This run uses the IHP SG13G2 PDK with a modified .lib file. The gates' delay, capacitance and power values were changed, so the results differ from those of the original IHP SG13G2. The other PDK files (.lef, .gds, wire RC) are unchanged.

**config.mk**
```make
export PLATFORM = ihp-sg13g2
export DESIGN_NAME = core_local_intr
export DESIGN_NICKNAME = d
export VERILOG_FILES = /design/src/rtl/clint_pkg.sv /design/src/rtl/core_local_intr_tick_gen.sv /design/src/rtl/core_local_intr.sv
export SDC_FILE = /design/constraint.sdc
export NUM_CORES = 1
export LEC_CHECK = 0
export ABC_AREA = 1
export BUFFER_PORTS_ARGS = -buffer_cell sg13g2_buf_2
export CAP_MARGIN = 40
export CORE_ASPECT_RATIO = 1.5
export CORE_MARGIN = 25
export CORE_UTILIZATION = 50
export DETAILED_ROUTE_END_ITERATION = 8
export GPL_ROUTABILITY_DRIVEN = 0
export LIB_FILES = /design/modified/sg13g2_stdcell_typ_1p20V_25C.lib
export PLACE_DENSITY_LB_ADDON = 0.2
export SLEW_MARGIN = 5
export SYNTH_ARGS = -nofsm -noshare
export SYNTH_HDL_FRONTEND = slang
export SYNTH_SLANG_ARGS = --single-unit
```
**constraint.sdc**
```tcl
create_clock -name i_clk -period 1.5 [get_ports i_clk]
set_input_delay 0.225 -clock i_clk [delete_from_list [all_inputs] [get_ports i_clk]]
set_output_delay 0.225 -clock i_clk [all_outputs]
set_load 0.02 [all_outputs]
```
**src/rtl/clint_pkg.sv**
```systemverilog
// Shared register offsets, request/response types and byte-strobe merge helper
// for the core-local interrupt unit.
package clint_pkg;

  localparam logic [15:0] CLINT_MSIP_OFS        = 16'h0000;
  localparam logic [15:0] CLINT_MTIMECMP_LO_OFS = 16'h4000;
  localparam logic [15:0] CLINT_MTIMECMP_HI_OFS = 16'h4004;
  localparam logic [15:0] CLINT_MTIME_LO_OFS    = 16'hBFF8;
  localparam logic [15:0] CLINT_MTIME_HI_OFS    = 16'hBFFC;

  typedef struct packed {
    logic [15:0] addr;
    logic        write;
    logic [31:0] wdata;
    logic [3:0]  wstrb;
  } clint_req_t;

  typedef struct packed {
    logic [31:0] rdata;
    logic        err;
  } clint_rsp_t;

  function automatic logic [31:0] apply_wstrb(input logic [31:0] old_val,
                                               input logic [31:0] wdata,
                                               input logic [3:0]  wstrb);
    logic [31:0] res;
    res = old_val;
    for (int b = 0; b < 4; b++) begin
      if (wstrb[b]) res[b*8 +: 8] = wdata[b*8 +: 8];
    end
    return res;
  endfunction

endpackage

```
**src/rtl/core_local_intr_tick_gen.sv**
```systemverilog
// Prescaler for mtime: counts 0..PRESCALE-1 and pulses tick on the last count.
module tick_gen #(
  parameter int unsigned PRESCALE = 1
) (
  input  logic i_clk,
  input  logic i_rst,
  output logic o_tick
);

  localparam int unsigned CW = (PRESCALE > 1) ? $clog2(PRESCALE) : 1;
  localparam logic [CW-1:0] LAST = CW'(PRESCALE - 1);

  logic [CW-1:0] cnt;

  assign o_tick = (cnt == LAST);

  always_ff @(posedge i_clk) begin
    if (i_rst) begin
      cnt <= '0;
    end else if (o_tick) begin
      cnt <= '0;
    end else begin
      cnt <= cnt + CW'(1);
    end
  end

endmodule

```
**src/rtl/core_local_intr.sv**
```systemverilog
// Machine timer / software interrupt unit with a single-outstanding register port.
// Define CLINT_MSIP_EN to implement the msip register and software interrupt.
module core_local_intr
  import clint_pkg::*;
#(
  parameter int unsigned PRESCALE = 1
) (
  input  logic        i_clk,
  input  logic        i_rst,
  input  logic        i_req_valid,
  output logic        o_req_ready,
  input  logic [15:0] i_req_addr,
  input  logic        i_req_write,
  input  logic [31:0] i_req_wdata,
  input  logic [3:0]  i_req_wstrb,
  output logic        o_rsp_valid,
  input  logic        i_rsp_ready,
  output logic [31:0] o_rsp_rdata,
  output logic        o_rsp_err,
  output logic [63:0] o_mtime,
  output logic        o_int_timer,
  output logic        o_int_soft
);

  clint_req_t  req;
  clint_rsp_t  rsp_d;
  clint_rsp_t  rsp_q;
  logic        rsp_valid_q;
  logic        accept;
  logic        wr;
  logic        tick;
  logic [63:0] mtime;
  logic [63:0] mtimecmp;
  logic [15:0] word_addr;
  logic        sel_cmp_lo;
  logic        sel_cmp_hi;
  logic        sel_mtime_lo;
  logic        sel_mtime_hi;
  logic        unused_addr_bits;

  assign req = '{addr: i_req_addr, write: i_req_write, wdata: i_req_wdata, wstrb: i_req_wstrb};
  assign unused_addr_bits = ^req.addr[1:0];
  assign word_addr = {req.addr[15:2], 2'b00};

  assign o_req_ready = !rsp_valid_q || i_rsp_ready;
  assign accept      = i_req_valid && o_req_ready;
  assign wr          = accept && req.write;

  tick_gen #(.PRESCALE(PRESCALE)) u_tick_gen (
    .i_clk  (i_clk),
    .i_rst  (i_rst),
    .o_tick (tick)
  );

`ifdef CLINT_MSIP_EN
  logic msip_q;
  logic sel_msip;
  logic int_soft_q;
`endif

  // Read data reflects register state before this cycle's tick or write.
  always_comb begin
    rsp_d        = '0;
    sel_cmp_lo   = 1'b0;
    sel_cmp_hi   = 1'b0;
    sel_mtime_lo = 1'b0;
    sel_mtime_hi = 1'b0;
`ifdef CLINT_MSIP_EN
    sel_msip     = 1'b0;
`endif
    case (word_addr)
      CLINT_MSIP_OFS: begin
`ifdef CLINT_MSIP_EN
        sel_msip    = 1'b1;
        rsp_d.rdata = {31'd0, msip_q};
`else
        rsp_d.rdata = '0;
`endif
      end
      CLINT_MTIMECMP_LO_OFS: begin
        sel_cmp_lo  = 1'b1;
        rsp_d.rdata = mtimecmp[31:0];
      end
      CLINT_MTIMECMP_HI_OFS: begin
        sel_cmp_hi  = 1'b1;
        rsp_d.rdata = mtimecmp[63:32];
      end
      CLINT_MTIME_LO_OFS: begin
        sel_mtime_lo = 1'b1;
        rsp_d.rdata  = mtime[31:0];
      end
      CLINT_MTIME_HI_OFS: begin
        sel_mtime_hi = 1'b1;
        rsp_d.rdata  = mtime[63:32];
      end
      default: rsp_d.err = 1'b1;
    endcase
    if (req.write) rsp_d.rdata = '0;
  end

  // A write to one half wins over the tick; the other half holds and the tick is lost.
  always_ff @(posedge i_clk) begin
    if (i_rst) begin
      mtime <= '0;
    end else if (wr && sel_mtime_lo) begin
      mtime[31:0] <= apply_wstrb(mtime[31:0], req.wdata, req.wstrb);
    end else if (wr && sel_mtime_hi) begin
      mtime[63:32] <= apply_wstrb(mtime[63:32], req.wdata, req.wstrb);
    end else if (tick) begin
      mtime <= mtime + 64'd1;
    end
  end

  always_ff @(posedge i_clk) begin
    if (i_rst) begin
      mtimecmp <= '1;
    end else if (wr && sel_cmp_lo) begin
      mtimecmp[31:0] <= apply_wstrb(mtimecmp[31:0], req.wdata, req.wstrb);
    end else if (wr && sel_cmp_hi) begin
      mtimecmp[63:32] <= apply_wstrb(mtimecmp[63:32], req.wdata, req.wstrb);
    end
  end

  always_ff @(posedge i_clk) begin
    if (i_rst) begin
      o_int_timer <= 1'b0;
    end else begin
      o_int_timer <= (mtime >= mtimecmp);
    end
  end

`ifdef CLINT_MSIP_EN
  always_ff @(posedge i_clk) begin
    if (i_rst) begin
      msip_q     <= 1'b0;
      int_soft_q <= 1'b0;
    end else begin
      int_soft_q <= msip_q;
      if (wr && sel_msip && req.wstrb[0]) msip_q <= req.wdata[0];
    end
  end
  assign o_int_soft = int_soft_q;
`else
  assign o_int_soft = 1'b0;
`endif

  always_ff @(posedge i_clk) begin
    if (i_rst) begin
      rsp_valid_q <= 1'b0;
      rsp_q       <= '0;
    end else if (accept) begin
      rsp_valid_q <= 1'b1;
      rsp_q       <= rsp_d;
    end else if (i_rsp_ready) begin
      rsp_valid_q <= 1'b0;
    end
  end

  assign o_rsp_valid = rsp_valid_q;
  assign o_rsp_rdata = rsp_q.rdata;
  assign o_rsp_err   = rsp_q.err;
  assign o_mtime     = mtime;

endmodule
```
**ihp-sg13g2_excerpts/config.mk**
```make
# From ihp-sg13g2/config.mk (excerpt)
# The design's config.mk overrides what is set with ?=.
export DONT_USE_CELLS += \
sg13g2_lgcp_1 \
sg13g2_sighold \
sg13g2_slgcp_1 \
sg13g2_dfrbp_2
export CORE_MARGIN ?= 17.5
export PLACE_DENSITY ?= 0.65
export MIN_ROUTING_LAYER    ?= Metal2
export MAX_ROUTING_LAYER    ?= Metal5
```
**ihp-sg13g2_excerpts/tech.lef**
```lef
# From ihp-sg13g2/lef/sg13g2_tech.lef (excerpt)
LAYER Metal2
  TYPE ROUTING ;
  DIRECTION VERTICAL ;
  PITCH 0.48 ;
  WIDTH 0.20 ;
END Metal2
LAYER Metal3
  TYPE ROUTING ;
  DIRECTION HORIZONTAL ;
  PITCH 0.42 ;
  WIDTH 0.20 ;
END Metal3
LAYER Metal4
  TYPE ROUTING ;
  DIRECTION VERTICAL ;
  PITCH 0.48 ;
  WIDTH 0.20 ;
END Metal4
LAYER Metal5
  TYPE ROUTING ;
  DIRECTION HORIZONTAL ;
  PITCH 0.42 ;
  WIDTH 0.20 ;
END Metal5
# From ihp-sg13g2/lef/sg13g2_stdcell.lef (excerpt)
SITE CoreSite
  CLASS CORE ;
  SIZE 0.48 BY 3.78 ;
END CoreSite
```
**ihp-sg13g2_excerpts/setRC.tcl**
```tcl
# From ihp-sg13g2/setRC.tcl (excerpt)
# Resistance in kohm and capacitance in pF, per um of wire. Final timing uses extracted values instead.
set_layer_rc -layer Metal2 -resistance 2.53519E-03 -capacitance 1.69121E-04
set_layer_rc -layer Metal3 -resistance 1.54329E-03 -capacitance 1.82832E-04
set_layer_rc -layer Metal4 -resistance 6.31424E-04 -capacitance 1.66454E-04
set_layer_rc -layer Metal5 -resistance 6.84051E-04 -capacitance 8.57431E-05
set_wire_rc -signal -resistance 2.07259E-03 -capacitance 1.73072E-04
set_wire_rc -clock -resistance 2.48603E-03 -capacitance 1.44812E-04
```
**ihp-sg13g2_excerpts/modified/cells.lib**
```liberty
/* Modified .lib (not the original IHP SG13G2 values) */
/* An excerpt, not the whole library; the values are the modified ones that the flow read. Cells:
   for some kinds of gate, the type with the most instances after synthesis of run 1. Some cells of
   the worst setup path after layout of run 1 are included. Some of that path's arcs have their
   delay table, with only the index points near the path's slews and loads. The other tables are
   samples, cut to their first index points. Everything else is left out. */
/* /design/modified/sg13g2_stdcell_typ_1p20V_25C.lib (modified) */
library (sg13g2_stdcell_typ_1p20V_25C) {
  delay_model : table_lookup;
  capacitive_load_unit (1,pf);
  leakage_power_unit : "1pW";
  time_unit : "1ns";
  voltage_unit : "1V";
  nom_voltage : 1.2;
  power_lut_template (POWER_7x7ds1) {
    variable_1 : input_transition_time;
    variable_2 : total_output_net_capacitance;
  }
  lu_table_template (TIMING_DELAY_7x7ds1) {
    variable_1 : input_net_transition;
    variable_2 : total_output_net_capacitance;
  }
  power_lut_template (passive_POWER_7x1ds1) {
    variable_1 : input_transition_time;
  }
  cell (sg13g2_a21oi_1) {
    area : 9.072;
    cell_leakage_power : 156.833;
    pin (Y) {
      direction : "output";
      function : "!((A1*A2)+B1)";
      timing () {
        related_pin : "A1";
        timing_sense : negative_unate;
        timing_type : combinational;
        cell_rise (TIMING_DELAY_7x7ds1) {
          index_1 ("0.0186, 0.0966");
          index_2 ("0.001, 0.0234");
          values ( \
            "0.0333062, 0.126879", \
            "0.0515799, 0.149925" \
          );
        }
      }
    }
    pin (A1) {
      direction : "input";
      capacitance : 0.00334545;
      rise_capacitance : 0.00331437;
      fall_capacitance : 0.00337653;
    }
    pin (A2) {
      direction : "input";
      capacitance : 0.00338493;
      rise_capacitance : 0.00343636;
      fall_capacitance : 0.00333351;
    }
    pin (B1) {
      direction : "input";
      capacitance : 0.0031949;
      rise_capacitance : 0.00327317;
      fall_capacitance : 0.00311665;
    }
  }
  cell (sg13g2_and2_1) {
    area : 9.072;
    cell_leakage_power : 122.473;
    pin (X) {
      direction : "output";
      function : "(A*B)";
      timing () {
        related_pin : "A";
        timing_sense : positive_unate;
        timing_type : combinational;
        cell_rise (TIMING_DELAY_7x7ds1) {
          index_1 ("0.0186, 0.0966, 0.174");
          index_2 ("0.001, 0.0234, 0.039");
          values ( \
            "0.0755791, 0.153993, 0.203815", \
            "0.112275, 0.191799, 0.241534", \
            "0.136357, 0.216822, 0.266815" \
          );
        }
      }
    }
    pin (A) {
      direction : "input";
      capacitance : 0.00279682;
      rise_capacitance : 0.00279881;
      fall_capacitance : 0.00279481;
    }
    pin (B) {
      direction : "input";
      capacitance : 0.00278973;
      rise_capacitance : 0.00284845;
      fall_capacitance : 0.00273101;
    }
  }
  cell (sg13g2_buf_1) {
    area : 7.2576;
    cell_leakage_power : 157.753;
    pin (X) {
      direction : "output";
      function : "A";
      timing () {
        related_pin : "A";
        timing_sense : positive_unate;
        timing_type : combinational;
        cell_rise (TIMING_DELAY_7x7ds1) {
          index_1 ("0.0186, 0.0966");
          index_2 ("0.001, 0.0234");
          values ( \
            "0.0472159, 0.109549", \
            "0.0788256, 0.141767" \
          );
        }
      }
    }
    pin (A) {
      direction : "input";
      capacitance : 0.00194652;
      rise_capacitance : 0.00197175;
      fall_capacitance : 0.00192128;
    }
  }
  cell (sg13g2_dfrbpq_1) {
    area : 48.9888;
    cell_leakage_power : 408.413;
    pin (Q) {
      direction : "output";
      function : "IQ";
      timing () {
        related_pin : "CLK";
        timing_sense : non_unate;
        timing_type : rising_edge;
        cell_rise (TIMING_DELAY_7x7ds1) {
          index_1 ("0.0186, 0.0966");
          index_2 ("0.001, 0.0234");
          values ( \
            "0.106292, 0.150658", \
            "0.13184, 0.176597" \
          );
        }
      }
    }
    pin (CLK) {
      direction : "input";
      capacitance : 0.00229883;
      rise_capacitance : 0.00246456;
      fall_capacitance : 0.00210549;
      internal_power () {
        rise_power (passive_POWER_7x1ds1) {
          index_1 ("0.0186, 0.0966, 0.174");
          values ( \
            "0.00961072, 0.00927463, 0.0092976" \
          );
        }
      }
    }
    pin (D) {
      direction : "input";
      capacitance : 0.00117828;
      rise_capacitance : 0.00116991;
      fall_capacitance : 0.00118667;
    }
    pin (RESET_B) {
      direction : "input";
      capacitance : 0.00422193;
      rise_capacitance : 0.00423017;
      fall_capacitance : 0.00421506;
    }
    ff (IQ,IQN) {
      clear : "RESET_B'";
      clocked_on : "CLK";
      next_state : "D";
    }
  }
  cell (sg13g2_inv_1) {
    area : 5.4432;
    cell_leakage_power : 47.2524;
    pin (Y) {
      direction : "output";
      function : "!(A)";
      timing () {
        related_pin : "A";
        timing_sense : negative_unate;
        timing_type : combinational;
        cell_fall (TIMING_DELAY_7x7ds1) {
          index_1 ("0.0966, 0.174");
          index_2 ("0.001, 0.0234");
          values ( \
            "0.0269853, 0.080138", \
            "0.0342766, 0.103289" \
          );
        }
      }
      internal_power () {
        related_pin : "A";
        rise_power (POWER_7x7ds1) {
          index_1 ("0.0186, 0.0966, 0.174");
          index_2 ("0.001, 0.0234, 0.039");
          values ( \
            "0.00141208, 0.00181585, 0.0018103", \
            "0.00141167, 0.00159109, 0.00166238", \
            "0.0015823, 0.00153929, 0.00158236" \
          );
        }
      }
    }
    pin (A) {
      direction : "input";
      capacitance : 0.00229396;
      rise_capacitance : 0.00233536;
      fall_capacitance : 0.00225257;
    }
  }
  cell (sg13g2_nand2_1) {
    area : 7.2576;
    cell_leakage_power : 78.8082;
    pin (Y) {
      direction : "output";
      function : "!(A*B)";
    }
    pin (A) {
      direction : "input";
      capacitance : 0.0023376;
      rise_capacitance : 0.00237139;
      fall_capacitance : 0.00230382;
    }
    pin (B) {
      direction : "input";
      capacitance : 0.00241228;
      rise_capacitance : 0.00250778;
      fall_capacitance : 0.00231676;
    }
  }
  cell (sg13g2_nand2_2) {
    area : 10.8864;
    pin (Y) {
      direction : "output";
      function : "!(A*B)";
      timing () {
        related_pin : "B";
        timing_sense : negative_unate;
        timing_type : combinational;
        cell_fall (TIMING_DELAY_7x7ds1) {
          index_1 ("0.0186, 0.0966");
          index_2 ("0.001, 0.0468");
          values ( \
            "0.0365584, 0.145172", \
            "0.0625175, 0.185467" \
          );
        }
      }
    }
    pin (A) {
      direction : "input";
      capacitance : 0.00452921;
      rise_capacitance : 0.00460422;
      fall_capacitance : 0.00445421;
    }
    pin (B) {
      direction : "input";
      capacitance : 0.00462764;
      rise_capacitance : 0.00482137;
      fall_capacitance : 0.0044339;
    }
  }
  cell (sg13g2_nor2_1) {
    area : 7.2576;
    cell_leakage_power : 72.1434;
    pin (Y) {
      direction : "output";
      function : "!(A+B)";
      timing () {
        related_pin : "B";
        timing_sense : negative_unate;
        timing_type : combinational;
        cell_fall (TIMING_DELAY_7x7ds1) {
          index_1 ("0.0186, 0.0966, 0.174");
          index_2 ("0.001, 0.0234, 0.039");
          values ( \
            "0.013602, 0.0457192, 0.0670908", \
            "0.0267818, 0.0742642, 0.0974584", \
            "0.033817, 0.0955773, 0.122877" \
          );
        }
      }
      internal_power () {
        related_pin : "B";
        rise_power (POWER_7x7ds1) {
          index_1 ("0.0186, 0.0966, 0.174");
          index_2 ("0.001, 0.0234, 0.039");
          values ( \
            "0.00139557, 0.0016566, 0.00165816", \
            "0.00134345, 0.00149835, 0.00152054", \
            "0.00143972, 0.00148453, 0.00149642" \
          );
        }
      }
    }
    pin (A) {
      direction : "input";
      capacitance : 0.00316231;
      rise_capacitance : 0.00313267;
      fall_capacitance : 0.00319195;
    }
    pin (B) {
      direction : "input";
      capacitance : 0.00303582;
      rise_capacitance : 0.00311248;
      fall_capacitance : 0.00295915;
    }
  }
  cell (sg13g2_nor2_2) {
    area : 10.8864;
    pin (Y) {
      direction : "output";
      function : "!(A+B)";
      timing () {
        related_pin : "B";
        timing_sense : negative_unate;
        timing_type : combinational;
        cell_fall (TIMING_DELAY_7x7ds1) {
          index_1 ("0.0186, 0.0966, 0.174");
          index_2 ("0.001, 0.0234");
          values ( \
            "0.0122494, 0.0295184", \
            "0.0239526, 0.0539709", \
            "0.0301207, 0.0699757" \
          );
        }
      }
    }
    pin (A) {
      direction : "input";
      capacitance : 0.00603545;
      rise_capacitance : 0.0059879;
      fall_capacitance : 0.006083;
    }
    pin (B) {
      direction : "input";
      capacitance : 0.00582849;
      rise_capacitance : 0.00598116;
      fall_capacitance : 0.00567581;
    }
  }
  cell (sg13g2_nor2b_2) {
    area : 12.7008;
    pin (Y) {
      direction : "output";
      function : "!(A+!B_N)";
      timing () {
        related_pin : "A";
        timing_sense : negative_unate;
        timing_type : combinational;
        cell_fall (TIMING_DELAY_7x7ds1) {
          index_1 ("0.0186, 0.0966");
          index_2 ("0.001, 0.0468, 0.078");
          values ( \
            "0.0124324, 0.0472514, 0.0696204", \
            "0.0243632, 0.0758954, 0.100084" \
          );
        }
      }
    }
    pin (A) {
      direction : "input";
      capacitance : 0.00589852;
      rise_capacitance : 0.0060611;
      fall_capacitance : 0.00573594;
    }
    pin (B_N) {
      direction : "input";
      capacitance : 0.00278769;
      rise_capacitance : 0.00283402;
      fall_capacitance : 0.00274136;
    }
  }
  cell (sg13g2_nor3_1) {
    area : 9.072;
    pin (Y) {
      direction : "output";
      function : "!(A+B+C)";
      timing () {
        related_pin : "B";
        timing_sense : negative_unate;
        timing_type : combinational;
        cell_rise (TIMING_DELAY_7x7ds1) {
          index_1 ("0.0186, 0.0966, 0.174");
          index_2 ("0.001, 0.0234");
          values ( \
            "0.0442239, 0.167502", \
            "0.0598194, 0.185314", \
            "0.0697023, 0.201582" \
          );
        }
      }
    }
    pin (A) {
      direction : "input";
      capacitance : 0.00313142;
      rise_capacitance : 0.00308894;
      fall_capacitance : 0.00317389;
    }
    pin (B) {
      direction : "input";
      capacitance : 0.00314315;
      rise_capacitance : 0.00313316;
      fall_capacitance : 0.00315316;
    }
    pin (C) {
      direction : "input";
      capacitance : 0.00301471;
      rise_capacitance : 0.00309523;
      fall_capacitance : 0.00293419;
    }
  }
  cell (sg13g2_o21ai_1) {
    area : 9.072;
    cell_leakage_power : 87.3816;
    pin (Y) {
      direction : "output";
      function : "!((A1+A2)*B1)";
      timing () {
        related_pin : "A1";
        timing_sense : negative_unate;
        timing_type : combinational;
        cell_rise (TIMING_DELAY_7x7ds1) {
          index_1 ("0.0186, 0.0966, 0.174");
          index_2 ("0.001, 0.0234");
          values ( \
            "0.0568153, 0.190083", \
            "0.0810461, 0.217627", \
            "0.0968014, 0.2412" \
          );
        }
      }
    }
    pin (A1) {
      direction : "input";
      capacitance : 0.00411329;
      rise_capacitance : 0.0042263;
      fall_capacitance : 0.00400028;
    }
    pin (A2) {
      direction : "input";
      capacitance : 0.00407553;
      rise_capacitance : 0.0043036;
      fall_capacitance : 0.00384747;
    }
    pin (B1) {
      direction : "input";
      capacitance : 0.00391575;
      rise_capacitance : 0.00402554;
      fall_capacitance : 0.00380596;
    }
  }
  cell (sg13g2_or4_1) {
    area : 14.5152;
    cell_leakage_power : 125.35;
    pin (X) {
      direction : "output";
      function : "(A+B+C+D)";
      timing () {
        related_pin : "A";
        timing_sense : positive_unate;
        timing_type : combinational;
        cell_rise (TIMING_DELAY_7x7ds1) {
          index_1 ("0.0186, 0.0966");
          index_2 ("0.001, 0.0234");
          values ( \
            "0.063497, 0.12896", \
            "0.103992, 0.169311" \
          );
        }
      }
    }
    pin (A) {
      direction : "input";
      capacitance : 0.00209616;
      rise_capacitance : 0.00210683;
      fall_capacitance : 0.00208549;
    }
    pin (B) {
      direction : "input";
      capacitance : 0.00202269;
      rise_capacitance : 0.00205112;
      fall_capacitance : 0.00199427;
    }
    pin (C) {
      direction : "input";
      capacitance : 0.00199616;
      rise_capacitance : 0.00203745;
      fall_capacitance : 0.00195487;
    }
    pin (D) {
      direction : "input";
      capacitance : 0.00192965;
      rise_capacitance : 0.00201412;
      fall_capacitance : 0.00184519;
    }
  }
  cell (sg13g2_tiehi) {
    area : 7.2576;
    cell_leakage_power : 41.2269;
    pin (L_HI) {
      direction : "output";
      function : "1";
    }
  }
  cell (sg13g2_xnor2_1) {
    area : 14.5152;
    cell_leakage_power : 231.773;
    pin (Y) {
      direction : "output";
      function : "!(A^B)";
      timing () {
        related_pin : "A";
        timing_sense : non_unate;
        timing_type : combinational;
        cell_rise (TIMING_DELAY_7x7ds1) {
          index_1 ("0.0186, 0.0966");
          index_2 ("0.001, 0.0234, 0.039");
          values ( \
            "0.0511323, 0.17523, 0.259766", \
            "0.0770215, 0.205468, 0.290346" \
          );
        }
      }
    }
    pin (A) {
      direction : "input";
      capacitance : 0.00601532;
      rise_capacitance : 0.00605083;
      fall_capacitance : 0.0059798;
    }
    pin (B) {
      direction : "input";
      capacitance : 0.00544449;
      rise_capacitance : 0.00546728;
      fall_capacitance : 0.0054217;
    }
  }
}
```
# results with the modified .lib
== The excerpt's cells in the synthesized netlist of run 1 ==
Instances and area
  nor2_1: count 379, total area 2750.6 sq um
  inv_1: count 350, total area 1905.1 sq um
  nor3_1: count 166, total area 1506.0 sq um
  dfrbpq_1: count 164, total area 8034.2 sq um
  a21oi_1: count 148, total area 1342.7 sq um
  buf_1: count 103, total area 747.5 sq um
  nand2_1: count 50, total area 362.9 sq um
  nor2_2: count 16, total area 174.2 sq um
  nand2_2: count 8, total area 87.1 sq um
  xnor2_1: count 6, total area 87.1 sq um
  and2_1: count 6, total area 54.4 sq um
  nor2b_2: count 2, total area 25.4 sq um
  o21ai_1: count 2, total area 18.1 sq um
  or4_1: count 1, total area 14.5 sq um
  tiehi: count 1, total area 7.3 sq um
  other types (18): count 309, total area 3387.6 sq um
  total: count 1711, total area 20504.6 sq um

== Slew, load and delay along the final worst setup path of run 1 ==
Loads are pin plus wire capacitance. Wire resistance can move a delay away from a plain table lookup.
Start of the path
  path kind: register -> register
  launch clock arrival: 0.3320 ns
Arcs
  dfrbpq_1: arc CLK->Q, transitions rise->rise, input wire delay 0.0000 ns, input transition 0.0212 ns, load 0.0103 pF, arc delay 0.1255 ns, arrival at the output 0.4575 ns
  nand2_2: arc B->Y, transitions rise->fall, input wire delay 0.0001 ns, input transition 0.0347 ns, load 0.0086 pF, arc delay 0.0605 ns, arrival at the output 0.5181 ns
  nor4_2: arc D->Y, transitions fall->rise, input wire delay 0.0001 ns, input transition 0.0419 ns, load 0.0136 pF, arc delay 0.0906 ns, arrival at the output 0.6088 ns
  inv_2: arc A->Y, transitions rise->fall, input wire delay 0.0002 ns, input transition 0.1050 ns, load 0.0159 pF, arc delay 0.0427 ns, arrival at the output 0.6517 ns
  nor4_2: arc D->Y, transitions fall->rise, input wire delay 0.0003 ns, input transition 0.0301 ns, load 0.0208 pF, arc delay 0.1151 ns, arrival at the output 0.7671 ns
  inv_2: arc A->Y, transitions rise->fall, input wire delay 0.0008 ns, input transition 0.1403 ns, load 0.0208 pF, arc delay 0.0550 ns, arrival at the output 0.8229 ns
  nor4_2: arc D->Y, transitions fall->rise, input wire delay 0.0002 ns, input transition 0.0404 ns, load 0.0139 pF, arc delay 0.0914 ns, arrival at the output 0.9145 ns
  inv_2: arc A->Y, transitions rise->fall, input wire delay 0.0003 ns, input transition 0.1063 ns, load 0.0141 pF, arc delay 0.0407 ns, arrival at the output 0.9555 ns
  nor4_2: arc D->Y, transitions fall->rise, input wire delay 0.0001 ns, input transition 0.0282 ns, load 0.0175 pF, arc delay 0.1023 ns, arrival at the output 1.0579 ns
  inv_2: arc A->Y, transitions rise->fall, input wire delay 0.0004 ns, input transition 0.1246 ns, load 0.0193 pF, arc delay 0.0502 ns, arrival at the output 1.1086 ns
  nor4_2: arc D->Y, transitions fall->rise, input wire delay 0.0003 ns, input transition 0.0365 ns, load 0.0263 pF, arc delay 0.1370 ns, arrival at the output 1.2459 ns
  inv_1: arc A->Y, transitions rise->fall, input wire delay 0.0007 ns, input transition 0.1739 ns, load 0.0214 pF, arc delay 0.0967 ns, arrival at the output 1.3433 ns
  nor4_2: arc D->Y, transitions fall->rise, input wire delay 0.0005 ns, input transition 0.0772 ns, load 0.0137 pF, arc delay 0.0976 ns, arrival at the output 1.4414 ns
  nor2_1: arc B->Y, transitions rise->fall, input wire delay 0.0002 ns, input transition 0.1069 ns, load 0.0044 pF, arc delay 0.0351 ns, arrival at the output 1.4767 ns
  nor3_1: arc B->Y, transitions fall->rise, input wire delay 0.0000 ns, input transition 0.0227 ns, load 0.0069 pF, arc delay 0.0773 ns, arrival at the output 1.5541 ns
  nor2b_2: arc A->Y, transitions rise->fall, input wire delay 0.0001 ns, input transition 0.0750 ns, load 0.0066 pF, arc delay 0.0268 ns, arrival at the output 1.5810 ns
  nor2_2: arc B->Y, transitions fall->rise, input wire delay 0.0001 ns, input transition 0.0175 ns, load 0.0066 pF, arc delay 0.0297 ns, arrival at the output 1.6107 ns
  nor2_2: arc B->Y, transitions rise->fall, input wire delay 0.0000 ns, input transition 0.0276 ns, load 0.0017 pF, arc delay 0.0142 ns, arrival at the output 1.6249 ns
At the end point
  arrival: 1.6250 ns
  required time: 1.7543 ns
  path slack: 0.1294 ns

# results with the modified .lib
==> impl_results.md, run 1 <==
- # DRC: 0
- Primary FF master, synth: dfrbpq_1
- Longest Clk Path Bufs: 3
- Post-synthesis sequential area ratio: 39.2%
- Hold Path Class: input port to flip-flop
- DP Wirelength: 43.8 mm
- Clock tree sinks: 164
- Pint: 8.41 mW
- Outcome: complete, but fails checks
- Most frequent cells in the layout: 378 x nor2_1, 354 x inv_1, 197 x buf_2
- FILL cells: 2332
- Routed len/inst: 24.4 um
- Share of cells above drive strength 1: 14.2%
- H-tree depth: 5
- Overall Power: 10.1 mW
- I/O Pins: 158
- Worst slew margin: 88.6%
- Final core utilization: 62.5%
- Non-Filler Instances: 2169
- CP Launch Type: flip-flop
- Layout Area Growth over Synthesis: 23.2%
- Slew Limit Fails: 0
- # rows: 65
- Die width: 215 um
- Final period utilization: 91.4%
- First-pass GRT wire length: 80.0 mm
- Hold bufs inserted after CTS: 0
- CP Max Fanout: 4
- PortBufs: 154
- Clock root cell: buf_8
- Die area: 64200 sq um
- Die H: 298 um
- Antenna diodes: 0
- Total gr overflow: 0
- Initial antenna violation count: 0
- Synth cell types: 33
- Leakage power: 858 nW
- DR vias: 12400
- Worst Max-Slew Pin Slew: 0.286 ns
- PwrDens: 399 nW/um^2
- Core ar.: 40500 sq um
- Switch Pwr: 1.66 mW
- Vias in the first global route: 11500
- Number of buffers created by CTS: 49
- Combinational power share: 4.3%
- Total negative setup slack: 0 ns
- Total track usage: 10.8%
- Reg clk slew, reported paths: 0.02 ns
- Commonest non-fill, non-tap cell in the layout: nor2_1
- Flop pwr share: 49.4%
- Crit path kind: flip-flop to flip-flop
- Top cell type's share of synthesized area: 39.2%
- Nets: 2224
- Critical path endpoint category: flip-flop
- DR vias/cell: 5.73
- Sw Share: 16.5%
- Crit path DAT: 1.62 ns
- Syn Inst Count: 1711
- YS warnings: 1
- Starting DRT DRC Count: 885
- Final setup violation count: 0
- Detailed Route WL: 53.0 mm
- 1st-pass router iterations: 5
- Clock share of power: 46.3%
- Clock latency on the worst-skew pair: 0.34 ns
- Avg Inst Size Synth: 12.0 sq um
- Max Clock Skew: 0.00825 ns
- Largest net degree at the start of global routing: 17
- Seq cells post-synth: 164
- Max-fanout violation count: 1
- Post-placement cell count: 2114
- Final Hold Viols: 0
- Fmax: 0.730 GHz
- Starting density of the core: 50.7%
- Mapped cell area: 20500 sq um
- Remaining antenna violation count: 0
- Tapcells: 0
- Max_cap viols: 0
- Cell taking the most area after synthesis: dfrbpq_1
- CTS tree: built
- Failing checks: fanout limit
- Synth top area cells: dfrbpq_1 39%, nor2_1 13%, inv_1 9.3%, a22oi_1 7.5%, nor3_1 7.3%
- Worst Path Required: 1.75 ns
- Maximum vdd drop: 0.00953 V
- Post-route minimum period: 1.37 ns
-- layout make-up --
cell class	count	area (sq um)	area share, %
Sequential cell	164	8030	31.8
Multi-Input combinational cell	1060	9510	37.6
Clock buffer	49	1500	5.95
Tie cell	166	1200	4.77
Timing Repair Buffer	362	2980	11.8
Inverter	364	2010	7.95
Clock inverter	4	21.8	0.0861
-- layer usage --
layer | global-route usage [%] | wire [um]
Metal2 | 28.9 | 28200
Metal3 | 14.9 | 20300
Metal4 | 0.968 | 4510
Metal5 | 0 | 0
-- kinds of logic (layout without fill, tap and decap cells) --
family	Yosys count	in the layout	synth area share [%]
XOR/XNOR	8	8	0.566
AND/OR/NAND/NOR	747	747	30.5
AO/OA/AOI/OAI	305	305	15.1
other	2	166	0.0708
flip-flops	164	164	39.2
buffers and inverters	485	779	14.6
-- power by group through the flow --
stage	registers [mW]	clock network, mW	logic (mW)
final	4.98	4.67	0.433
after CTS	4.98	4.69	0.426
after detailed placement	5.01	0	0.424
after global routing	4.98	4.90	0.487
after floorplan	5.02	0	0.235
after global placement	5.01	0	0.419
-- metrics by stage --
stage / hold slack (ns) / area, sq um / setup WS (ns)
after floorplan: 0.225 / 21700 / 0.249
after global placement: 0.195 / 23700 / 0.0462
after detailed placement: 0.204 / 23700 / 0.0101
after CTS: 0.00961 / 25200 / 0.0856
after global routing: 0.00505 / 25300 / -0.00409
final: 0.0373 / 25300 / 0.129
-- what timing repair did --
item                       4_1_cts  5_1_grt
setup endpoints to repair        0        7
setup buffers                    0        2
resized for setup                0        7
-- critical path, cell delays in order, from the launching register on --
cell	delay, ns
dfrbpq_1	0.13
nand2_2	0.06
nor4_2	0.09
inv_2	0.04
nor4_2	0.12
inv_2	0.05
nor4_2	0.09
inv_2	0.04
nor4_2	0.10
inv_2	0.05
nor4_2	0.14
inv_1	0.10
nor4_2	0.10
nor2_1	0.04
nor3_1	0.08
nor2b_2	0.03
nor2_2	0.03
nor2_2	0.01
-- synth_stat cells, drive strengths merged, types with 6 or more instances --
cell	count
a21oi	154
a221oi	8
a22oi	141
and2	6
buf	121
dfrbpq	164
inv	364
nand2	58
nand3	10
nand4	16
nor2	395
nor2b	57
nor3	168
nor4	34
xnor2	6
-- flip-flops by register name, indices dropped and copies added (netlist names) --
register / cells
mtimecmp: 64
o_rsp_err: 1
u_tick_gen.cnt: 1
o_rsp_valid: 1
o_int_timer: 1
o_rsp_rdata: 32
o_mtime: 64
-- worst paths after layout --
kind | to | slack, ns | start | depth (start not counted)
min reg2reg | o_rsp_err$_SDFFE_PP0P_ | 0.21 | o_rsp_err$_SDFFE_PP0P_ | 2
min | o_rsp_valid$_SDFFE_PP0P_ | 0.04 | i_req_valid | 3
max reg2reg | o_mtime[63]$_SDFFE_PP0P_ | 0.13 | o_mtime[1]$_SDFFE_PP0P_ | 17
max | o_mtime[63]$_SDFFE_PP0P_ | 0.13 | o_mtime[1]$_SDFFE_PP0P_ | 17
Power figures use the tool's default switching activity.
==> inputs of run 2 (changes only) <==
--- a/config.mk
+++ b/config.mk
@@ -10,7 +10,7 @@
 export CAP_MARGIN = 40
 export CORE_ASPECT_RATIO = 1.5
 export CORE_MARGIN = 25
-export CORE_UTILIZATION = 50
+export CORE_UTILIZATION = 25
 export DETAILED_ROUTE_END_ITERATION = 8
 export GPL_ROUTABILITY_DRIVEN = 0
 export LIB_FILES = /design/modified/sg13g2_stdcell_typ_1p20V_25C.lib
# results with the modified .lib
==> impl_results.md, run 2 (synthesized netlist as in run 1, its figures left out) <==
- Crit path DAT: 1.64 ns (was 1.62 ns)
- Nets: 2298 (was 2224)
- Die width: 284 um (was 215 um)
- Remaining antenna violation count: 0 (unchanged)
- DP Wirelength: 53.1 mm (was 43.8 mm)
- # DRC: 0 (unchanged)
- PwrDens: 449 nW/um^2 (was 399 nW/um^2)
- Slew Limit Fails: 0 (unchanged)
- # rows: 92 (was 65)
- Core ar.: 81100 sq um (was 40500 sq um)
- Worst Path Required: 1.69 ns (was 1.75 ns)
- Tapcells: 0 (unchanged)
- Post-placement cell count: 2168 (was 2114)
- Number of buffers created by CTS: 49 (unchanged)
- Layout Area Growth over Synthesis: 30.7% (was 23.2%)
- Critical path endpoint category: flip-flop (unchanged)
- Detailed Route WL: 63.5 mm (was 53.0 mm)
- R2r setup slk: 0.05 ns (was 0.13 ns)
- Routed len/inst: 28.3 um (was 24.4 um)
- Crit path kind: flip-flop to flip-flop (unchanged)
- CP Max Fanout: 4 (unchanged)
- Final period utilization: 96.7% (was 91.4%)
- Initial antenna violation count: 0 (unchanged)
- Total gr overflow: 0 (unchanged)
- Max_cap viols: 0 (unchanged)
- Commonest non-fill, non-tap cell in the layout: nor2_1 (unchanged)
- Fmax: 0.689 GHz (was 0.730 GHz)
- Hold depth: 3 (unchanged)
- Dpl ws: -0.0163 ns (was 0.0101 ns)
- Worst Max-Slew Pin Slew: 0.301 ns (was 0.286 ns)
- Share of cells above drive strength 1: 15.9% (was 14.2%)
- Final core utilization: 33.0% (was 62.5%)
- Worst slew margin: 88.0% (was 88.6%)
- Non-Filler Instances: 2243 (was 2169)
- Longest Clk Path Bufs: 3 (unchanged)
- Final setup violation count: 0 (unchanged)
- Final setup margin: 0.0488 ns (was 0.129 ns)
- Largest net degree at the start of global routing: 17 (unchanged)
- Clock root cell: buf_16 (was buf_8)
- DR vias: 12200 (was 12400)
- First-pass GRT wire length: 92.6 mm (was 80.0 mm)
- H-tree depth: 5 (unchanged)
- CP Launch Type: flip-flop (unchanged)
- Most frequent cells in the layout: 375 x nor2_1, 345 x inv_1, 229 x buf_1 (was 378 x nor2_1, 354 x inv_1, 197 x buf_2)
- DR vias/cell: 5.46 (was 5.73)
- Total track usage: 7.29% (was 10.8%)
- 1st-pass router iterations: 5 (unchanged)
- Maximum vdd drop: 0.0118 V (was 0.00953 V)
- Hold slack: 0.0995 ns (was 0.0373 ns)
- CTS tree: built (unchanged)
- Clock latency on the worst-skew pair: 0.27 ns (was 0.34 ns)
- Leakage power: 2610 nW (was 858 nW)
- Max-fanout violation count: 1 (unchanged)
- Die area: 114000 sq um (was 64200 sq um)
- Die H: 401 um (was 298 um)
- Max Clock Skew: 0.00332 ns (was 0.00825 ns)
- Worst hold start: i_req_valid (unchanged)
- PortBufs: 154 (unchanged)
- Post-route minimum period: 1.45 ns (was 1.37 ns)
- Antenna diodes: 0 (unchanged)
- Reg clk slew, reported paths: 0.02 ns (about the same)
- Clock tree sinks: 164 (unchanged)
- R2r worst-path depth: 18 (was 17)
- Starting density of the core: 25.3% (was 50.7%)
- Final Hold Viols: 0 (unchanged)
- I/O Pins: 158 (unchanged)
- WHS Endpoint: o_rsp_valid$_SDFFE_PP0P_ (unchanged)
- Worst Setup SP: o_mtime[1]$_SDFFE_PP0P_ (unchanged)
- Outcome: complete, but fails checks (unchanged)
- Failing checks: fanout limit (unchanged)
- Starting DRT DRC Count: 690 (was 885)
- RR Startpoint: o_mtime[1]$_SDFFE_PP0P_ (unchanged)
- RSZ-0062 raised after global routing: yes
- Vias in the first global route: 12200 (was 11500)
- Hold Path Class: input port to flip-flop (unchanged)
- Worst reg2reg endpoint: o_mtime[36]$_SDFFE_PP0P_ (was o_mtime[63]$_SDFFE_PP0P_)
[run 2: cell types whose count changed in the layout (fill, tap and decap cells not counted), moves of 6 or more]
cell    before  now
buf_1      165  229
buf_16      16   49
buf_2      197  203
buf_8       33    4
inv_1      354  345
inv_2       13   20
nor3_1     165  149
nor3_2       3   19
[run 2: metrics by stage]
step | power (mW) | setup TNS [ns] | cell area [sq um]
floorplan | 5.25 | 0 | 21700
global placement | 5.47 | -0.0417 | 24100
detailed placement | 5.47 | -0.0342 | 24100
CTS | 12.1 | 0 | 26400
global route | 12.4 | -1.30 | 26800
finish | 12.0 | 0 | 26800
[run 2: how the worst max path moves through the flow]
stage                               end  slack, ns  depth (start not counted)
3_3_place_gp     o_int_timer$_SDFF_PP0_      -0.02                         16
3_5_place_dp   o_mtime[42]$_SDFFE_PP0P_      -0.02                         18
5_1_grt        o_mtime[36]$_SDFFE_PP0P_      -0.12                         18
6_report       o_mtime[36]$_SDFFE_PP0P_       0.05                         18
2_1_floorplan  o_mtime[63]$_SDFFE_PP0P_       0.25                         18
4_1_cts        o_mtime[42]$_SDFFE_PP0P_      0.003                         18
[run 2: worst max-delay path, cell delays in order (launching register included)]
cell	delay, ns
dfrbpq_1	0.12
nand2_2	0.06
nor4_2	0.09
inv_2	0.05
nor4_2	0.14
inv_2	0.05
buf_8	0.07
nor4_2	0.07
inv_2	0.03
nor4_2	0.07
inv_2	0.04
nor4_2	0.12
nand2_2	0.16
buf_1	0.11
nor3_2	0.06
nor3_1	0.03
inv_1	0.03
a21oi_2	0.03
nor2_1	0.03
[run 2: routing by layer]
layer	track usage (%)	vias up	routed length (um)
Metal5	0	-	25
Metal1	-	6531	-
Metal2	19.1	5432	35400
Metal3	10.8	274	26100
Metal4	0.0562	2	1980
[run 2: power breakdown]
group	internal [mW]	switching (mW)
logic	0.135	0.325
clock network	4.97	1.63
registers	4.97	0.0148
total	10.1	1.97
[run 2: cell type report]
type | count | area [sq um]
clock buffers | 49 | 2220
inverters | 364 | 2030
fillers | 5654 | 54300
flip-flops and latches | 164 | 8030
tie cells | 166 | 1200
clock inverters | 4 | 21.8
multi-input cells | 1060 | 9690
repair buffers | 436 | 3600
[run 2: what timing repair did]
action                                  CTS  global route
hold buffers                              0             0
pin swaps                                 1            17
endpoints found under the setup margin    5            28
resized for setup                         3            53
setup buffers                             1            25
==> inputs of run 3 (changes only) <==
--- a/config.mk
+++ b/config.mk
@@ -6,13 +6,14 @@
 export NUM_CORES = 1
 export LEC_CHECK = 0
 export ABC_AREA = 1
-export BUFFER_PORTS_ARGS = -buffer_cell sg13g2_buf_2
+export BUFFER_PORTS_ARGS = -buffer_cell sg13g2_buf_4
 export CAP_MARGIN = 40
 export CORE_ASPECT_RATIO = 1.5
 export CORE_MARGIN = 25
 export CORE_UTILIZATION = 25
 export DETAILED_ROUTE_END_ITERATION = 8
 export GPL_ROUTABILITY_DRIVEN = 0
+export HOLD_SLACK_MARGIN = 0.08
 export LIB_FILES = /design/modified/sg13g2_stdcell_typ_1p20V_25C.lib
 export PLACE_DENSITY_LB_ADDON = 0.2
 export SLEW_MARGIN = 5
# results with the modified .lib
==> impl_results.md, run 3 (synthesized netlist as in run 1, its figures left out) <==
- DP Wirelength: 52.7 mm (was 53.1 mm)
- Maximum vdd drop: 0.0156 V (was 0.0118 V)
- Die width: 284 um (unchanged)
- Hold Path Class: input port to flip-flop (unchanged)
- Post-route minimum period: 1.43 ns (was 1.45 ns)
- Worst Max-Slew Pin Slew: 0.283 ns (was 0.301 ns)
- DR vias: 12200 (about the same)
- Slowest CP cell: nor4_2 (was nand2_2)
- Pint: 10.1 mW (about the same)
- Starting density of the core: 25.3% (unchanged)
- Die area: 114000 sq um (unchanged)
- Final core utilization: 33.9% (was 33.0%)
- PortBufs: 154 (unchanged)
- Layout Area Growth over Synthesis: 34.1% (was 30.7%)
- Worst path cell trace: nand2_2, nor4_2, inv_2, nor4_2, inv_2, buf_2, nor4_2, inv_2, nor4_2, inv_2, nor4_2, nand2_2, buf_1, nor3_1, inv_1, a21oi_1, nor2b_1, nor2_2, nor2b_1 (was nand2_2, nor4_2, inv_2, nor4_2, inv_2, buf_8, nor4_2, inv_2, nor4_2, inv_2, nor4_2, nand2_2, buf_1, nor3_2, nor3_1, inv_1, a21oi_2, nor2_1)
- Max incr delay on CP: 0.14 ns (was 0.16 ns)
- Worst setup path endpoint: o_mtime[32]$_SDFFE_PP0P_ (was o_mtime[36]$_SDFFE_PP0P_)
- Flop pwr share: 41.2% (was 41.4%)
- Final Hold Viols: 0 (unchanged)
- Post-placement cell count: 2159 (was 2168)
- Critical path endpoint category: flip-flop (unchanged)
- Crit path DAT: 1.62 ns (was 1.64 ns)
- Slew Limit Fails: 0 (unchanged)
- Routed len/inst: 28.2 um (was 28.3 um)
- CP Max Fanout: 3 (was 4)
- Cell family with most CP delay: simple AND/OR/NAND/NOR gates (unchanged)
- R2r setup slk: 0.07 ns (was 0.05 ns)
- Switch Pwr: 1.96 mW (was 1.97 mW)
- FILL cells: 5554 (was 5654)
- Cell mode on critical path: nor4_2 (unchanged)
- Core ar.: 81100 sq um (unchanged)
- Vias in the first global route: 12000 (was 12200)
- Largest net degree at the start of global routing: 17 (unchanged)
- R2r worst-path depth: 19 (was 18)
- Worst slew margin: 88.7% (was 88.0%)
- Clock share of power: 54.6% (was 54.8%)
- Fmax: 0.698 GHz (was 0.689 GHz)
- Tapcells: 0 (unchanged)
- Max_cap viols: 0 (unchanged)
- Final setup violation count: 0 (unchanged)
- 1st-pass router iterations: 5 (unchanged)
- Longest Clk Path Bufs: 3 (unchanged)
- Nets: 2283 (was 2298)
- Final period utilization: 95.5% (was 96.7%)
- Combinational power share: 4.2% (was 3.8%)
- Failing checks: fanout limit (unchanged)
- Reg clk slew, reported paths: 0.02 ns (about the same)
- Clock tree sinks: 164 (unchanged)
- Crit path kind: flip-flop to flip-flop (unchanged)
- Bufs and invs on worst path: 7 (unchanged)
- Sw Share: 16.3% (about the same)
- # DRC: 0 (unchanged)
- RSZ-0062 raised after global routing: yes (unchanged)
- H-tree depth: 5 (unchanged)
- Share of cells above drive strength 1: 15.7% (was 15.9%)
- Antenna diodes: 0 (unchanged)
- WP depth: 19 (was 18)
- CTS tree: built (unchanged)
- Starting DRT DRC Count: 773 (was 690)
- # rows: 92 (unchanged)
- I/O Pins: 158 (unchanged)
- Hold slack: 0.120 ns (was 0.0995 ns)
- Outcome: complete, but fails checks (unchanged)
- Max Clock Skew: 0.0116 ns (was 0.00332 ns)
- Remaining antenna violation count: 0 (unchanged)
- Total track usage: 7.23% (was 7.29%)
- Number of buffers created by CTS: 49 (unchanged)
- FF/Latch Area: 8040 sq um (was 8030 sq um)
- Multi-input gate area: 9670 sq um (was 9690 sq um)
- Detailed Route WL: 62.8 mm (was 63.5 mm)
- First-pass GRT wire length: 91.8 mm (was 92.6 mm)
- Initial antenna violation count: 0 (unchanged)
- Die H: 401 um (unchanged)
- Commonest non-fill, non-tap cell in the layout: nor2_1 (unchanged)
- Clock latency on the worst-skew pair: 0.27 ns (about the same)
- Worst reg2reg endpoint: o_mtime[32]$_SDFFE_PP0P_ (was o_mtime[36]$_SDFFE_PP0P_)
- Non-Filler Instances: 2228 (was 2243)
- DR vias/cell: 5.48 (was 5.46)
- PwrDens: 439 nW/um^2 (was 449 nW/um^2)
- Leakage power: 2620 nW (was 2610 nW)
- Worst Path Required: 1.69 ns (about the same)
- Total gr overflow: 0 (unchanged)
- Most frequent cells in the layout: 373 x nor2_1, 350 x inv_1, 212 x buf_1 (was 375 x nor2_1, 345 x inv_1, 229 x buf_1)
- RR Startpoint: o_mtime[0]$_SDFFE_PP0P_ (was o_mtime[1]$_SDFFE_PP0P_)
- CP Launch Type: flip-flop (unchanged)
- Max-fanout violation count: 1 (unchanged)
- Worst Setup SP: o_mtime[0]$_SDFFE_PP0P_ (was o_mtime[1]$_SDFFE_PP0P_)
- Clock root cell: buf_16 (unchanged)
run 3: cell types whose count changed in the layout (fill, tap and decap cells not counted), moves of 4 or more:
cell / change
buf_2: -154
buf_4: +154
nor3_2: -6
buf_1: -17
inv_2: -5
dlygate4sd3_1: +4
inv_1: +5
nor3_1: +6
run 3: worst min-delay path by stage:
stage / start / to / slack (ns) / depth (start not counted)
global route: i_req_wdata[13] / o_mtime[13]$_SDFFE_PP0P_ / 0.08 / 3
floorplan: o_rsp_err$_SDFFE_PP0P_ / o_rsp_err$_SDFFE_PP0P_ / 0.22 / 2
detailed placement: o_mtime[20]$_SDFFE_PP0P_ / o_mtime[20]$_SDFFE_PP0P_ / 0.20 / 2
finish: i_req_wdata[27] / o_mtime[27]$_SDFFE_PP0P_ / 0.12 / 3
CTS: i_req_wdata[4] / o_mtime[4]$_SDFFE_PP0P_ / 0.08 / 3
global placement: o_rsp_err$_SDFFE_PP0P_ / o_rsp_err$_SDFFE_PP0P_ / 0.20 / 2
run 3: power by group through the flow:
stage / combinational [mW] / clock, mW / sequential [mW]
2_1_floorplan: 0.235 / 0 / 5.02
3_3_place_gp: 0.493 / 0 / 5.01
3_5_place_dp: 0.495 / 0 / 5.01
4_1_cts: 0.503 / 6.67 / 4.98
5_1_grt: 0.566 / 6.89 / 4.98
6_report: 0.503 / 6.60 / 4.98
run 3: metrics by stage:
stage          setup slack [ns]  area, sq um  power [mW]  setup TNS, ns
3_3_place_gp            -0.0245        24900        5.51        -0.0504
2_1_floorplan             0.249        21700        5.25              0
4_1_cts                 0.00137        27200        12.2              0
6_report                 0.0668        27500        12.1              0
5_1_grt                 -0.0879        27500        12.4         -0.836
3_5_place_dp            -0.0219        24900        5.51        -0.0397
run 3: what timing repair did:
action,in CTS,in global routing
hold buffers,3,1
endpoints found under the setup margin,2,33
pin swaps,3,20
endpoints found under the hold margin,3,1
gates resized for setup,5,44
setup buffers,1,12
run 3: area by class of cell:
cell class              count  area share [%]
flip-flops and latches    164            29.2
tie cells                 166            4.38
clock inverters             4          0.0791
multi-input cells        1060            35.2
repair buffers            421            15.7
clock buffers              49            8.08
inverters                 364            7.36
run 3: metal layers:
metal	up-vias	GRT usage (%)	share of wire, %	wire length [um]
Metal2	5396	18.8	55	34400
Metal3	323	10.8	42	26200
Metal4	0	0.0750	3.5	2190
Metal5	-	0	0	0
Metal1	6488	-	-	-
run 3: worst min-delay path, stage by stage:
cell and delay, ns:
buf_4 0.06, a22oi_1 0.05, nor3_1 0.02
